--- src/rtl/char_line_feeder_if.sv ---
`default_nettype none
// ============================================================================
//  Module      : char_line_feeder_if
//  Description : Byte-stream input and character-display output bundle.
//  Revision    : 1.0
// ============================================================================
interface char_line_feeder_if;
    logic [7:0] in_data;
    logic       in_valid;
    logic       in_ready;
    logic       add_input;
    logic [6:0] char_code;
    logic       line_clear;
    logic [4:0] col_count;
    logic       busy;

    modport master (
        input  in_data, in_valid,
        output in_ready, add_input, char_code, line_clear, col_count, busy
    );

    modport slave (
        output in_data, in_valid,
        input  in_ready, add_input, char_code, line_clear, col_count, busy
    );
endinterface
`default_nettype wire

--- src/rtl/char_line_feeder.sv ---
`default_nettype none
// ============================================================================
//  Module      : char_line_feeder
//  Description : ASCII byte stream to character-display strobe/clear protocol.
//  Revision    : 1.0
// ============================================================================
module char_line_feeder #(
    parameter int unsigned DEPTH      = 8,
    parameter int unsigned HOLD_CYC   = 4,
    parameter int unsigned GAP_CYC    = 4,
    parameter int unsigned CLR_CYC    = 2,
    parameter int unsigned LINE_LEN   = 16,
    parameter int unsigned WRAP_CLEAR = 1
) (
    input  wire logic           clk_50,
    input  wire logic           reset_n,
    char_line_feeder_if.master  bus
);

    localparam int unsigned         c_AW        = $clog2(DEPTH);
    localparam logic [c_AW:0]       c_DEPTH     = (c_AW+1)'(DEPTH);
    localparam logic [15:0]         c_HOLD_LAST = 16'(HOLD_CYC - 1);
    localparam logic [15:0]         c_GAP_LAST  = 16'(GAP_CYC - 1);
    localparam logic [15:0]         c_CLR_LAST  = 16'(CLR_CYC - 1);
    localparam logic [4:0]          c_LINE_LEN  = 5'(LINE_LEN);

    typedef enum logic [2:0] {
        S_IDLE     = 3'd0,
        S_DISPATCH = 3'd1,
        S_STROBE   = 3'd2,
        S_GAP      = 3'd3,
        S_CLEAR    = 3'd4,
        S_CGAP     = 3'd5
    } state_t;

    // ---------------------------------------------------------------- FIFO
    logic [7:0]      r_mem [DEPTH];
    logic [c_AW-1:0] r_wptr;
    logic [c_AW-1:0] r_rptr;
    logic [c_AW:0]   r_count;
    logic            r_full;
    logic [c_AW:0]   w_count_nxt;
    logic            w_push;
    logic            w_pop;
    logic            w_empty;

    assign w_push  = bus.in_valid && !r_full;
    assign w_empty = (r_count == '0);

    always_comb begin
        w_count_nxt = r_count;
        case ({w_push, w_pop})
            2'b10:   w_count_nxt = r_count + 1'b1;
            2'b01:   w_count_nxt = r_count - 1'b1;
            default: w_count_nxt = r_count;
        endcase
    end

    always_ff @(posedge clk_50) begin
        if (w_push) begin
            r_mem[r_wptr] <= bus.in_data;
        end
    end

    always_ff @(posedge clk_50 or negedge reset_n) begin
        if (!reset_n) begin
            r_wptr  <= '0;
            r_rptr  <= '0;
            r_count <= '0;
            r_full  <= 1'b0;
        end else begin
            if (w_push) r_wptr <= r_wptr + 1'b1;
            if (w_pop)  r_rptr <= r_rptr + 1'b1;
            r_count <= w_count_nxt;
            r_full  <= (w_count_nxt == c_DEPTH);
        end
    end

    // ------------------------------------------------ head-of-FIFO decode
    logic [7:0] w_head;
    logic [6:0] w_code;
    logic       w_is_clear;

    always_comb begin
        w_head     = r_mem[r_rptr];
        w_code     = 7'd127;
        w_is_clear = 1'b0;
        if (w_head == 8'h20) begin
            w_code = 7'd0;
        end else if (w_head >= 8'h41 && w_head <= 8'h5A) begin
            w_code = 7'(w_head - 8'h40);
        end else if (w_head == 8'h21) begin
            w_code = 7'd27;
        end else if (w_head >= 8'h30 && w_head <= 8'h39) begin
            w_code = 7'(w_head - 8'd20);
        end else if (w_head >= 8'h61 && w_head <= 8'h7A) begin
            w_code = 7'(w_head - 8'd59);
        end else if (w_head == 8'h2B) begin
            w_code = 7'd64;
        end else if (w_head == 8'h2D) begin
            w_code = 7'd65;
        end else if (w_head == 8'h0A || w_head == 8'h0C) begin
            w_code     = 7'd0;
            w_is_clear = 1'b1;
        end
    end

    // ----------------------------------------------------------------- FSM
    state_t      r_state;
    state_t      w_next;
    logic [15:0] r_cnt;
    logic [6:0]  r_code;
    logic        r_is_clear;
    logic        r_pend;
    logic [4:0]  r_col;
    logic [6:0]  r_char_code;
    logic        r_add_input;
    logic        r_line_clear;
    logic        r_busy;

    always_comb begin
        w_next = r_state;
        w_pop  = 1'b0;
        case (r_state)
            S_IDLE: begin
                if (!w_empty) begin
                    w_pop  = 1'b1;
                    w_next = S_DISPATCH;
                end
            end
            S_DISPATCH: begin
                if (r_is_clear) begin
                    w_next = S_CLEAR;
                end else if (r_col < c_LINE_LEN) begin
                    w_next = S_STROBE;
                end else if (WRAP_CLEAR != 0) begin
                    w_next = S_CLEAR;
                end else begin
                    w_next = S_IDLE;
                end
            end
            S_STROBE: if (r_cnt == c_HOLD_LAST) w_next = S_GAP;
            S_GAP:    if (r_cnt == c_GAP_LAST)  w_next = S_IDLE;
            S_CLEAR:  if (r_cnt == c_CLR_LAST)  w_next = S_CGAP;
            S_CGAP:   if (r_cnt == c_GAP_LAST)  w_next = r_pend ? S_STROBE : S_IDLE;
            default:  w_next = S_IDLE;
        endcase
    end

    // Outputs are registered from the current state, so each strobe/clear
    // lags its state by one cycle; spacing between pulses is preserved.
    always_ff @(posedge clk_50 or negedge reset_n) begin
        if (!reset_n) begin
            r_state      <= S_IDLE;
            r_cnt        <= '0;
            r_code       <= '0;
            r_is_clear   <= 1'b0;
            r_pend       <= 1'b0;
            r_col        <= '0;
            r_char_code  <= '0;
            r_add_input  <= 1'b0;
            r_line_clear <= 1'b0;
            r_busy       <= 1'b0;
        end else begin
            r_state <= w_next;
            if (w_next != r_state) r_cnt <= '0;
            else                   r_cnt <= r_cnt + 16'd1;

            if (w_pop) begin
                r_code     <= w_code;
                r_is_clear <= w_is_clear;
            end

            if (r_state == S_DISPATCH) begin
                if (!r_is_clear) r_char_code <= r_code;
                r_pend <= (w_next == S_CLEAR) && !r_is_clear;
            end else if (r_state == S_CGAP && w_next != S_CGAP) begin
                r_pend <= 1'b0;
            end

            if (r_state == S_STROBE && w_next == S_GAP) begin
                r_col <= r_col + 5'd1;
            end else if (r_state == S_DISPATCH && w_next == S_CLEAR) begin
                r_col <= '0;
            end

            r_add_input  <= (r_state == S_STROBE);
            r_line_clear <= (r_state == S_CLEAR);
            r_busy       <= (w_next != S_IDLE) || (w_count_nxt != '0);
        end
    end

    assign bus.in_ready   = !r_full;
    assign bus.add_input  = r_add_input;
    assign bus.char_code  = r_char_code;
    assign bus.line_clear = r_line_clear;
    assign bus.col_count  = r_col;
    assign bus.busy       = r_busy;

endmodule
`default_nettype wire

--- src/flat_wrapper.sv ---
// flat-port wrapper written by rule: the top's interface ports become plain ports
module char_line_feeder_flat 
#(
    parameter int unsigned DEPTH      = 8,
    parameter int unsigned HOLD_CYC   = 4,
    parameter int unsigned GAP_CYC    = 4,
    parameter int unsigned CLR_CYC    = 2,
    parameter int unsigned LINE_LEN   = 16,
    parameter int unsigned WRAP_CLEAR = 1
)
  (clk_50, reset_n, bus_in_data, bus_in_valid, bus_in_ready, bus_add_input, bus_char_code, bus_line_clear, bus_col_count, bus_busy);
  char_line_feeder_if bus_i ();
  input  wire logic clk_50;
  input  wire logic reset_n;
  input wire logic [$bits(bus_i.in_data)-1:0] bus_in_data;
  input wire logic [$bits(bus_i.in_valid)-1:0] bus_in_valid;
  output wire logic [$bits(bus_i.in_ready)-1:0] bus_in_ready;
  output wire logic [$bits(bus_i.add_input)-1:0] bus_add_input;
  output wire logic [$bits(bus_i.char_code)-1:0] bus_char_code;
  output wire logic [$bits(bus_i.line_clear)-1:0] bus_line_clear;
  output wire logic [$bits(bus_i.col_count)-1:0] bus_col_count;
  output wire logic [$bits(bus_i.busy)-1:0] bus_busy;
  assign bus_i.in_data = bus_in_data;
  assign bus_i.in_valid = bus_in_valid;
  assign bus_in_ready = bus_i.in_ready;
  assign bus_add_input = bus_i.add_input;
  assign bus_char_code = bus_i.char_code;
  assign bus_line_clear = bus_i.line_clear;
  assign bus_col_count = bus_i.col_count;
  assign bus_busy = bus_i.busy;
  char_line_feeder #(.DEPTH(DEPTH), .HOLD_CYC(HOLD_CYC), .GAP_CYC(GAP_CYC), .CLR_CYC(CLR_CYC), .LINE_LEN(LINE_LEN), .WRAP_CLEAR(WRAP_CLEAR)) u_core (.clk_50(clk_50), .reset_n(reset_n), .bus(bus_i));
endmodule
--- config.mk ---
export PLATFORM = ihp-sg13g2
export DESIGN_NAME = char_line_feeder_flat
export DESIGN_NICKNAME = d
export VERILOG_FILES = /design/src/rtl/char_line_feeder_if.sv /design/src/rtl/char_line_feeder.sv /design/src/flat_wrapper.sv
export SDC_FILE = /design/constraint.sdc
export NUM_CORES = 1
export LEC_CHECK = 0
export ABC_AREA = 0
export BUFFER_PORTS_ARGS = -buffer_cell sg13g2_buf_2
export CELL_PAD_IN_SITES_DETAIL_PLACEMENT = 0
export CELL_PAD_IN_SITES_GLOBAL_PLACEMENT = 1
export CORE_ASPECT_RATIO = 1.75
export CORE_MARGIN = 35
export CORE_UTILIZATION = 46
export CTS_CLUSTER_DIAMETER = 200
export DETAILED_ROUTE_END_ITERATION = 12
export PLACE_DENSITY_LB_ADDON = 0.1
export SETUP_SLACK_MARGIN = 0.2
export SKIP_LAST_GASP = 1
export SLEW_MARGIN = 30
export SYNTH_ARGS = -nofsm -noshare
export SYNTH_HDL_FRONTEND = slang
export SYNTH_SLANG_ARGS = --single-unit
--- constraint.sdc ---
create_clock -name clk_50 -period 1.67 [get_ports clk_50]
set_input_delay 0.167 -clock clk_50 [delete_from_list [all_inputs] [get_ports clk_50]]
set_output_delay 0.167 -clock clk_50 [all_outputs]
set_load 0.005 [all_outputs]
==> results of run 1 <==
## worst max-delay path: cells and delay by family, from the launching register on
kind                   cells  cell delay, ps
and+or+nand+nor            2             270
buffers and inverters      3             340
DFF                        1             220
muxes                      3             520
AOI/OAI and AO/OA          2             170
## report_power, final
group / switching, mW / internal [mW]
Clock: 1.10 / 2.86
Sequential: 0.533 / 5.48
Combinational: 2.16 / 2.77
Total: 3.80 / 11.1
## cell type report
cell class / instances / area (sq um)
fill: 1132 / 8910
sequential: 118 / 5790
multi-input combinational: 324 / 4570
clock buffer: 50 / 1510
timing repair buffer: 127 / 1280
tie: 64 / 464
inverter: 12 / 65.3
clock inverter: 10 / 54.4
## path summary, 6_finish.rpt
| kind | startpoint | cells after the start | to |
|---|---|---|---|
| worst max register to register | u_core.r_rptr[1] | 10 | u_core.r_code[2] |
| worst max-delay path | u_core.r_rptr[1] | 10 | u_core.r_code[2] |
| min in group asynchronous | reset_n | 1 | u_core.r_cnt[9] |
| worst min-delay path | bus_in_data[7] | 2 | u_core.r_mem[2][7] |
| worst min register to register | u_core.r_code[0] | 2 | u_core.r_code[0] |
| max in group asynchronous | reset_n | 3 | u_core.r_is_clear |
## logic make-up (layout without fill, tap and decap cells)
| family | after synthesis | in the layout | synth area share |
|---|---|---|---|
| mux | 100 | 100 | 0.197 |
| buf+inv | 57 | 199 | 0.0513 |
| xor+xnor | 31 | 31 | 0.0419 |
| other cells | 1 | 64 | 0.000675 |
| simple gates | 146 | 146 | 0.127 |
| flops | 118 | 118 | 0.538 |
| compound gates | 47 | 47 | 0.0439 |
## routing by layer
metal	vias to the layer above	part of all wire	GRT usage
Metal1	2230	-	-
Metal3	60	0.38	0.0712
Metal5	-	0	0
Metal2	1919	0.61	0.145
Metal4	0	0.018	0
## flip-flops by register name, indices dropped and copies added, names as in the netlist
name and flops:
u_core.r_mem 64, u_core.r_cnt 16, u_core.bus.char_code 7, u_core.r_code 7, u_core.bus.col_count 5, u_core.r_count 4
u_core.r_rptr 3, u_core.r_state 3, u_core.r_wptr 3, u_core.bus.add_input 1, u_core.bus.busy 1, u_core.bus.line_clear 1
u_core.r_full 1, u_core.r_is_clear 1, u_core.r_pend 1
## repair_timing
item | 4_1_cts | 5_1_grt
gates resized for setup | 30 | 19
endpoints found under the hold margin | 0 | 0
endpoints found under the setup margin | 29 | 31
hold buffers | 0 | 0
pin swaps | 24 | 12
setup buffers | 25 | 9
## placed cells by master, fill, tap and decap left out, drive strengths merged, types with 14 or more instances in the layout
cell    synthesis  final
buf            45    177
xnor2          17     17
tiehi           1     64
nor3           27     27
nand2          30     30
mux2           85     85
xor2           14     14
o21ai          20     20
nor2           21     21
inv            12     22
a21oi          15     15
mux4           15     15
dfrbpq        118    118
==> results.md, run 1 <==
* Yosys reg bits at 118
* Mapped Cells at 500
* Max-cap viol count at 0
* Pwr dens at 1090 mW/mm^2
* Post-DR vias/cell at between 5 and 6
* Worst-Margin Slew at between 300 and 400 ps
* Layout Nets at slightly above 700
* Congestion Overflow GR at 0
* Post-route cell area at between 0.01 and 0.015 sq mm
* Starting Density at 0.475
* Final Power at ~15 mW
* Port Buf Inserts at 26
* Worst path most repeated cell: buf_2
* Leakage power at around 660 nW
* Worst EP required at 1900 ps
* Die ar. at ~0.050 sq mm
* Crit path capture type: register
* Total number of vias at around 4200
* Initial antenna violation count at 0
* Metal3 WL at between 7000 and 8000 um
* Sequential element share of the synthesized area at 0.538
* Max stage delay on crit path at 220 ps
* Worst Hold Class: in2reg
* Post-route ant nets at 0
* Post-route insts no fill at 705
* DRT iter0 DRCs at 166
* WL Metal2 at between 10000 and 15000 um
* WL Metal4 at about 340 um
* Routed len/inst at roughly 27 um
* FP Rows at 52
* Area contributors post-synth: dfrbpq_1 (54%), mux2_1 (14%), mux4_1 (5.3%)
* Pre-Repair DR Iteration Count at 4
* Outcome: finished, violations left
* CP max stage cell: dfrbpq_2
* Worst skew pair latency at between 300 and 400 ps
* Flop2flop setup slack at 30 ps
* Core area at between 0.02 and 0.025 sq mm
* TritonCTS buffer count at approximately 50
* Critical path type: reg2reg
* Total track usage at 0.0520
* Failing checks: max-fanout violations
* CP startpoint kind: register
* Synth area leader: dfrbpq_1
* Setup WS pre-CTS at 10.2 ps
* Cell Area, Synth at about 0.011 sq mm
* Sum Neg Setup Slack at 0 ps
* N_taps at 0
* First-pass GRT wire length at roughly 30000 um
* Final Hold Fails at 0
* Crit path arrival time at roughly 1900 ps
* RD Place Congestion at 0.494
* Max frequency at roughly 0.61 GHz
* Synthesis-to-finish area growth at 27.8%
* Total routed wirelength at 19200 um
* YS warnings at 1
* # clock sinks at 118
* Die height at 272 um
* Pin count of the biggest net entering global routing at 17
* Placed Area at about 0.012 sq mm
* Cell count after placement at around 610
* Synth cell count leaders: dfrbpq_1 (118), mux2_1 (85), buf_1 (32)
* Post-DP HPWL at roughly 14000 um
* Top cell type's share of synthesized area at 0.538
* Final core occ at 0.606
* Pins over their fanout limit at 1
* Clock-pin slew on the worst setup and hold paths at approximately 30 ps
* Max Slew Vio Count at 0
* Root Driver: buf_8
* Critical path cell sequence: buf_8, mux4_1, mux2_2, nor4_2, buf_2, a221oi_1, buf_2, mux2_1, nand3b_1, o21ai_1
* TritonCTS clock tree: done
* Worst Setup Slack, final at roughly 25 ps
* WHS at between 50 and 60 ps
* Slew headroom at 0.869
* Share of layout cells above drive strength 1 at 0.216
* Chip width at 186 um
* Most frequent cell after synthesis: dfrbpq_1
* Clk buf depth at 3
* Main synth FF type: dfrbpq_1
* CP max FO at 5
* DRC at 0
* IO Pins at 27
* Mapped Avg Cell Area at ~21 sq um
* Clk_skew at 7.79 ps
* Worst VDD drop at 16.2 mV
* Final setup fails at 0
* H-tree lvl count at 5
* Final Cycle Share at 0.985
* Vias in the first global route at roughly 4300
* Unique cell type count in the Yosys netlist at 33
* Tmin final at 1640 ps
* RSZ-0062 raised after global routing: true
* Diodes inserted at 0
No activity file was read; power rests on OpenSTA's default activity.
==> run 2, diff against run 1 <==
CORE_UTILIZATION = 51   (was 46)
MAX_ROUTING_LAYER = Metal4   (was default)
clock period = 1.74 ns   (was 1.67 ns; I/O delays follow)
==> run 2 against run 1 <==
Net effect:
- the flow still finishes with violations (max-fanout violations)
- routed wire length is 1.1% lower
- maximum frequency is 0.97% lower
- via count is 1.7% higher
- global-route usage is 2.4 points higher
- setup slack better by 54 ps
- flip-flop and latch count stayed put
- core utilization is 5.1 points higher
- critical path depth stayed put
- sequential share of layout area is 0.49 points higher
- largest power group unchanged
==> results.md, run 2 (synthesis results as in run 1) <==
* Slew headroom at 0.851
* Die ar. at about 0.047 sq mm
* Hold-fix buffers at CTS at 0
* DRC at 0
* Max Slew Vio Count at 0
* Critical path type: reg2reg
* Total track usage at 0.0765
* Synthesis-to-finish area growth at 26.6%
* Failing checks: max-fanout violations
* Most flops, register: u_core.r_mem
* Congestion Overflow GR at 0
* TritonCTS clock tree: done
* Vias in the first global route at 4327
* Tmin final at 1660 ps
* Die height at between 200 and 300 um
* Clock-pin slew on the worst setup and hold paths at 20 ps
* Crit path capture type: register
* Chip width at 180 um
* Worst skew pair latency at around 360 ps
* CP max FO at 4
* Share of layout cells above drive strength 1 at 0.223
* Pwr dens at around 1000 mW/mm^2
* Worst Hold Class: in2async
* DRT iter0 DRCs at between 200 and 300
* Top flop regs: u_core.r_mem: 64 flops, u_core.r_cnt: 16 flops
* Clk_skew at between 10 and 15 ps
* Pre-Repair DR Iteration Count at 4
* Reg-to-reg endpoint: u_core.r_code[2]
* Worst-Margin Slew at about 370 ps
* Crit path arrival time at about 1900 ps
* TritonCTS buffer count at slightly below 50
* Outcome: finished, violations left
* Max-cap viol count at 0
* RD Place Congestion at 0.610
* Diodes inserted at 0
* FP Rows at 50
* Placed Area at about 0.012 sq mm
* Commonest non-fill, non-tap cells in the layout: dfrbpq_1 (105), mux2_1 (81), tiehi (64)
* Clk buf depth at 3
* WHS at 66.9 ps
* Worst Setup Slack, final at a little under 80 ps
* Post-route cell area at 0.0136 sq mm
* Flop2flop setup slack at approximately 79 ps
* Final core occ at 0.658
* Setup WS pre-CTS at -0.424 ps
* # clock sinks at around 120
* Post-DP HPWL at 13900 um
* RSZ-0062 raised after global routing: true
* Port Buf Inserts at 26
* Pin count of the biggest net entering global routing at 17
* Starting Density at 0.519
* Layout Nets at 698
* Total number of vias at between 4000 and 5000
* N_taps at 0
* Worst VDD drop at approximately 12 mV
* Final Power at 14.0 mW
* First-pass GRT wire length at 29700 um
* R2R depth at 10
* Initial antenna violation count at 0
* Most common cell after layout, fill and taps aside: dfrbpq_1
* R2r startpoint: u_core.r_rptr[1]
* Final setup fails at 0
* Max FFs per register at 64
* Leakage power at about 560 nW
* Final Hold Fails at 0
* WL Metal4 at about 930 um
* H-tree lvl count at 5
* Metal3 WL at slightly below 7000 um
* Worst EP required at approximately 2000 ps
* CP startpoint kind: register
* WL Metal2 at 11200 um
* Post-route ant nets at 0
* Max frequency at between 0.6 and 0.7 GHz
* Routed len/inst at about 27 um
* IO Pins at 27
* Total routed wirelength at approximately 19000 um
* Pins over their fanout limit at 1
* Final Cycle Share at 0.955
* Root Driver: buf_8
* Core area at 0.0207 sq mm
* Post-DR vias/cell at a little over 6
-- run 2: cell types whose count changed in the layout (fill, tap and decap cells not counted), sizes merged --
cell | previous run | this run
buf | 177 | 167
-- run 2: where the power goes --
group / switching [mW] / internal [mW]
Sequential: 0.506 / 5.26
Combinational: 2.03 / 2.44
Clock: 1.05 / 2.73
Total: 3.58 / 10.4
-- run 2: per-stage QoR --
| stage | TNS (ps) | cells |
|---|---|---|
| CTS | 0 | 677 |
| detailed placement | -0.424 | 597 |
| floorplan | 0 | 563 |
| global route | -26.4 | 695 |
| global placement | 0 | 597 |
| finish | 0 | 695 |
-- run 2: worst max path at each step --
stage                          start               end  depth (start not counted)
floorplan           u_core.r_rptr[1]  u_core.r_code[1]                         10
global placement    u_core.r_rptr[1]  u_core.r_code[1]                          8
detailed placement  u_core.r_rptr[1]  u_core.r_code[1]                          8
CTS                 u_core.r_rptr[1]  u_core.r_code[2]                          9
global route        u_core.r_rptr[1]  u_core.r_code[0]                         11
finish              u_core.r_rptr[1]  u_core.r_code[2]                         10
-- run 2: per-layer routing --
layer	part of all wire	up-vias	GRT usage
Metal5	0	-	-
Metal4	0.049	0	0.00306
Metal3	0.36	115	0.0713
Metal2	0.59	1964	0.156
Metal1	-	2200	-
-- run 2: timing repair --
item,CTS,global route
hold endpoints to repair,0,0
gates resized for setup,24,28
pin swaps,15,22
setup buffers,21,18
endpoints found under the setup margin,23,28
-- run 2: cell type report --
| type | instances | area [sq um] |
|---|---|---|
| clock buffers | 49 | 1500 |
| clock inverters | 10 | 54.4 |
| fillers | 934 | 7080 |
| inverters | 12 | 65.3 |
| multi-input cells | 324 | 4590 |
| flip-flops and latches | 118 | 5800 |
| tie cells | 64 | 464 |
| repair buffers | 118 | 1120 |
-- run 2: worst max-delay path, cell delays in order, from the launching register on --
cell      delay (ps)
dfrbpq_2         240
buf_8            110
mux4_1           220
mux2_2           160
nor4_2           180
buf_2            140
a221oi_1          80
buf_2            110
mux2_1           130
nand3b_1          80
o21ai_1           80
==> run 3, diff against run 2 <==
CORE_UTILIZATION = 55   (was 51)
CTS_CLUSTER_SIZE = 4   (was default)
clock period = 1.94 ns   (was 1.74 ns; I/O delays follow)
==> run 3 against run 2 <==
Net effect:
- the run still ends with max-fanout violations unresolved
- setup slack gained 170 ps
- core utilization grew 2.1 points
- clock power shrank 10%
- total power shrank 14%
- critical endpoint unchanged
- cell count shrank 4.9%
- die area shrank 4.9%
- combinational power shrank 21%
- largest power group unchanged
- flip-flop and latch count is the same
- routed wire length shrank 4.1%
==> results.md, run 3 (synthesis results as in run 1) <==
* Outcome: finished, violations left
* Failing checks: max-fanout violations
* Die height at 255 um
* TritonCTS buffer count at 49
* Root Driver: buf_8
* Crit path capture type: register
* Most common cell after layout, fill and taps aside: dfrbpq_1
* Diodes inserted at 0
* Congestion Overflow GR at 0
* Most flops, register: u_core.r_mem
* Post-DP HPWL at 13100 um
* Flop2flop setup slack at around 250 ps
* Total number of vias at just over 4000
* Crit path arrival time at about 1900 ps
* WL Metal4 at approximately 670 um
* Worst-Margin Slew at 433 ps
* Flop pwr share at 0.427
* R2R depth at 10
* N_taps at 0
* CP max FO at 8
* Post-route ant nets at 0
* Pins over their fanout limit at 1
* H-tree lvl count at 5
* Final setup fails at 0
* Chip width at roughly 180 um
* Starting Density at 0.561
* Clk_skew at ~8 ps
* Commonest non-fill, non-tap cells in the layout: dfrbpq_1 (116), mux2_1 (82), tiehi (64)
* Core area at ~0.019 sq mm
* Worst EP required at ~2200 ps
* Port Buf Inserts at 26
* Hold-fix buffers at CTS at 0
* FP Rows at between 40 and 50
* Final Hold Fails at 0
* Setup WS pre-CTS at 122 ps
* Reg-to-reg endpoint: u_core.r_code[2]
* Tmin final at 1690 ps
* First-pass GRT wire length at roughly 29000 um
* Worst Hold Class: in2async
* R2r startpoint: u_core.r_rptr[1]
* Switching Share at 0.252
* Leakage power at around 480 nW
* Final Cycle Share at 0.871
* Sum Neg Setup Slack at 0 ps
* Final Power at 12.0 mW
* Cell count after placement at slightly below 600
* # clock sinks at about 120
* Synthesis-to-finish area growth at 21.1%
* DRC at 0
* Worst skew pair latency at about 360 ps
* Max Slew Vio Count at 0
* Die ar. at between 0.04 and 0.05 sq mm
* RD Place Congestion at 0.585
* Post-DR vias/cell at about 6.2
* Critical path type: reg2reg
* Max FFs per register at 64
* Clock-pin slew on the worst setup and hold paths at around 20 ps
* Max-cap viol count at 0
* Pre-Repair DR Iteration Count at 4
* Worst VDD drop at 9.50 mV
* Share of layout cells above drive strength 1 at 0.150
* TritonCTS clock tree: done
* Clock power frac at 0.282
* Vias in the first global route at about 4200
* Pin count of the biggest net entering global routing at 17
* WHS at between 30 and 40 ps
* RSZ-0062 raised after global routing: false
* Slew headroom at 0.827
* Max frequency at around 0.59 GHz
* Initial antenna violation count at 0
* Worst Setup Slack, final at approximately 250 ps
* Pwr dens at a little over 900 mW/mm^2
* DRT iter0 DRCs at approximately 220
* Total routed wirelength at 18200 um
* CP startpoint kind: register
* Combinational group share of total power at 0.291
* WL Metal2 at between 10000 and 15000 um
* Top flop regs: u_core.r_mem: 64 flops, u_core.r_cnt: 16 flops
* Routed len/inst at 27.6 um
* Metal3 WL at ~6800 um
* IO Pins at 27
* Cell-internal power at ~9 mW
* Layout Nets at 664
* Clk buf depth at 3
* Total track usage at 0.0769
* Post-route insts no fill at 661
* Switch Pwr at 3.04 mW
run 3: changes by cell type in the layout (fill, tap and decap cells not counted), moves of 3 or more:
| cell | delta |
|---|---|
| buf_1 | -17 |
| nor3_1 | +13 |
| nor3_2 | -13 |
| dfrbpq_1 | +11 |
| dfrbpq_2 | -11 |
| buf_2 | -8 |
| buf_8 | -5 |
| nor2_1 | +4 |
| nor2_2 | -4 |
| nor4_1 | +4 |
| nor4_2 | -4 |
| buf_4 | -3 |
run 3: power by group through the flow:
stage | clock network, mW | logic [mW] | registers (mW)
floorplan | 0 | 2.85 | 4.97
global placement | 0 | 3.23 | 5.14
detailed placement | 0 | 3.28 | 5.17
CTS | 3.43 | 3.39 | 5.15
global route | 3.57 | 3.83 | 5.23
finish | 3.39 | 3.51 | 5.15
run 3: worst max path at each step:
stage	startpoint	endpoint	slack (ps)	cells after the start
2_1_floorplan	u_core.r_rptr[1]	u_core.r_code[1]	310	10
3_3_place_gp	u_core.r_cnt[9]	u_core.r_cnt[5]	150	8
3_5_place_dp	u_core.r_cnt[9]	u_core.r_cnt[11]	120	8
4_1_cts	u_core.r_rptr[1]	u_core.r_code[2]	200	9
5_1_grt	u_core.r_rptr[0]	u_core.r_code[3]	190	10
6_report	u_core.r_rptr[1]	u_core.r_code[2]	250	10
run 3: layout make-up:
| cell class | count | area, sq um |
|---|---|---|
| Clock buffer | 49 | 1500 |
| Timing Repair Buffer | 84 | 715 |
| Inverter | 12 | 65.3 |
| Fill cell | 874 | 6150 |
| Sequential cell | 118 | 5780 |
| Tie cell | 64 | 464 |
| Multi-Input combinational cell | 324 | 4420 |
| Clock inverter | 10 | 54.4 |
run 3: per-stage QoR:
step	area [sq um]	utilization
2_1_floorplan	11200	-
3_3_place_gp	11300	0.589
3_5_place_dp	11300	0.589
4_1_cts	12900	0.674
5_1_grt	13000	0.679
6_report	13000	0.679
run 3: metal layers:
metal,share of wire,global-route usage,vias up
Metal2,0.59,0.155,1891
Metal1,-,-,2128
Metal3,0.37,0.0748,95
Metal4,0.037,0.00176,0
Metal5,0,-,-
run 3: critical path, stage by stage, from the launching register on:
cell and delay (ps):
dfrbpq_2 200, buf_8 110, mux4_1 240, mux2_2 170
nor4_2 170, buf_2 140, a221oi_1 90, buf_2 120
mux2_1 140, nand3b_1 90, o21ai_1 80
run 3: repair_timing:
| item | 4_1_cts | 5_1_grt |
|---|---|---|
| setup endpoints to repair | 11 | 20 |
| gates resized for setup | 3 | 12 |
| pin swaps | 3 | 7 |
| setup buffers | 5 | 9 |
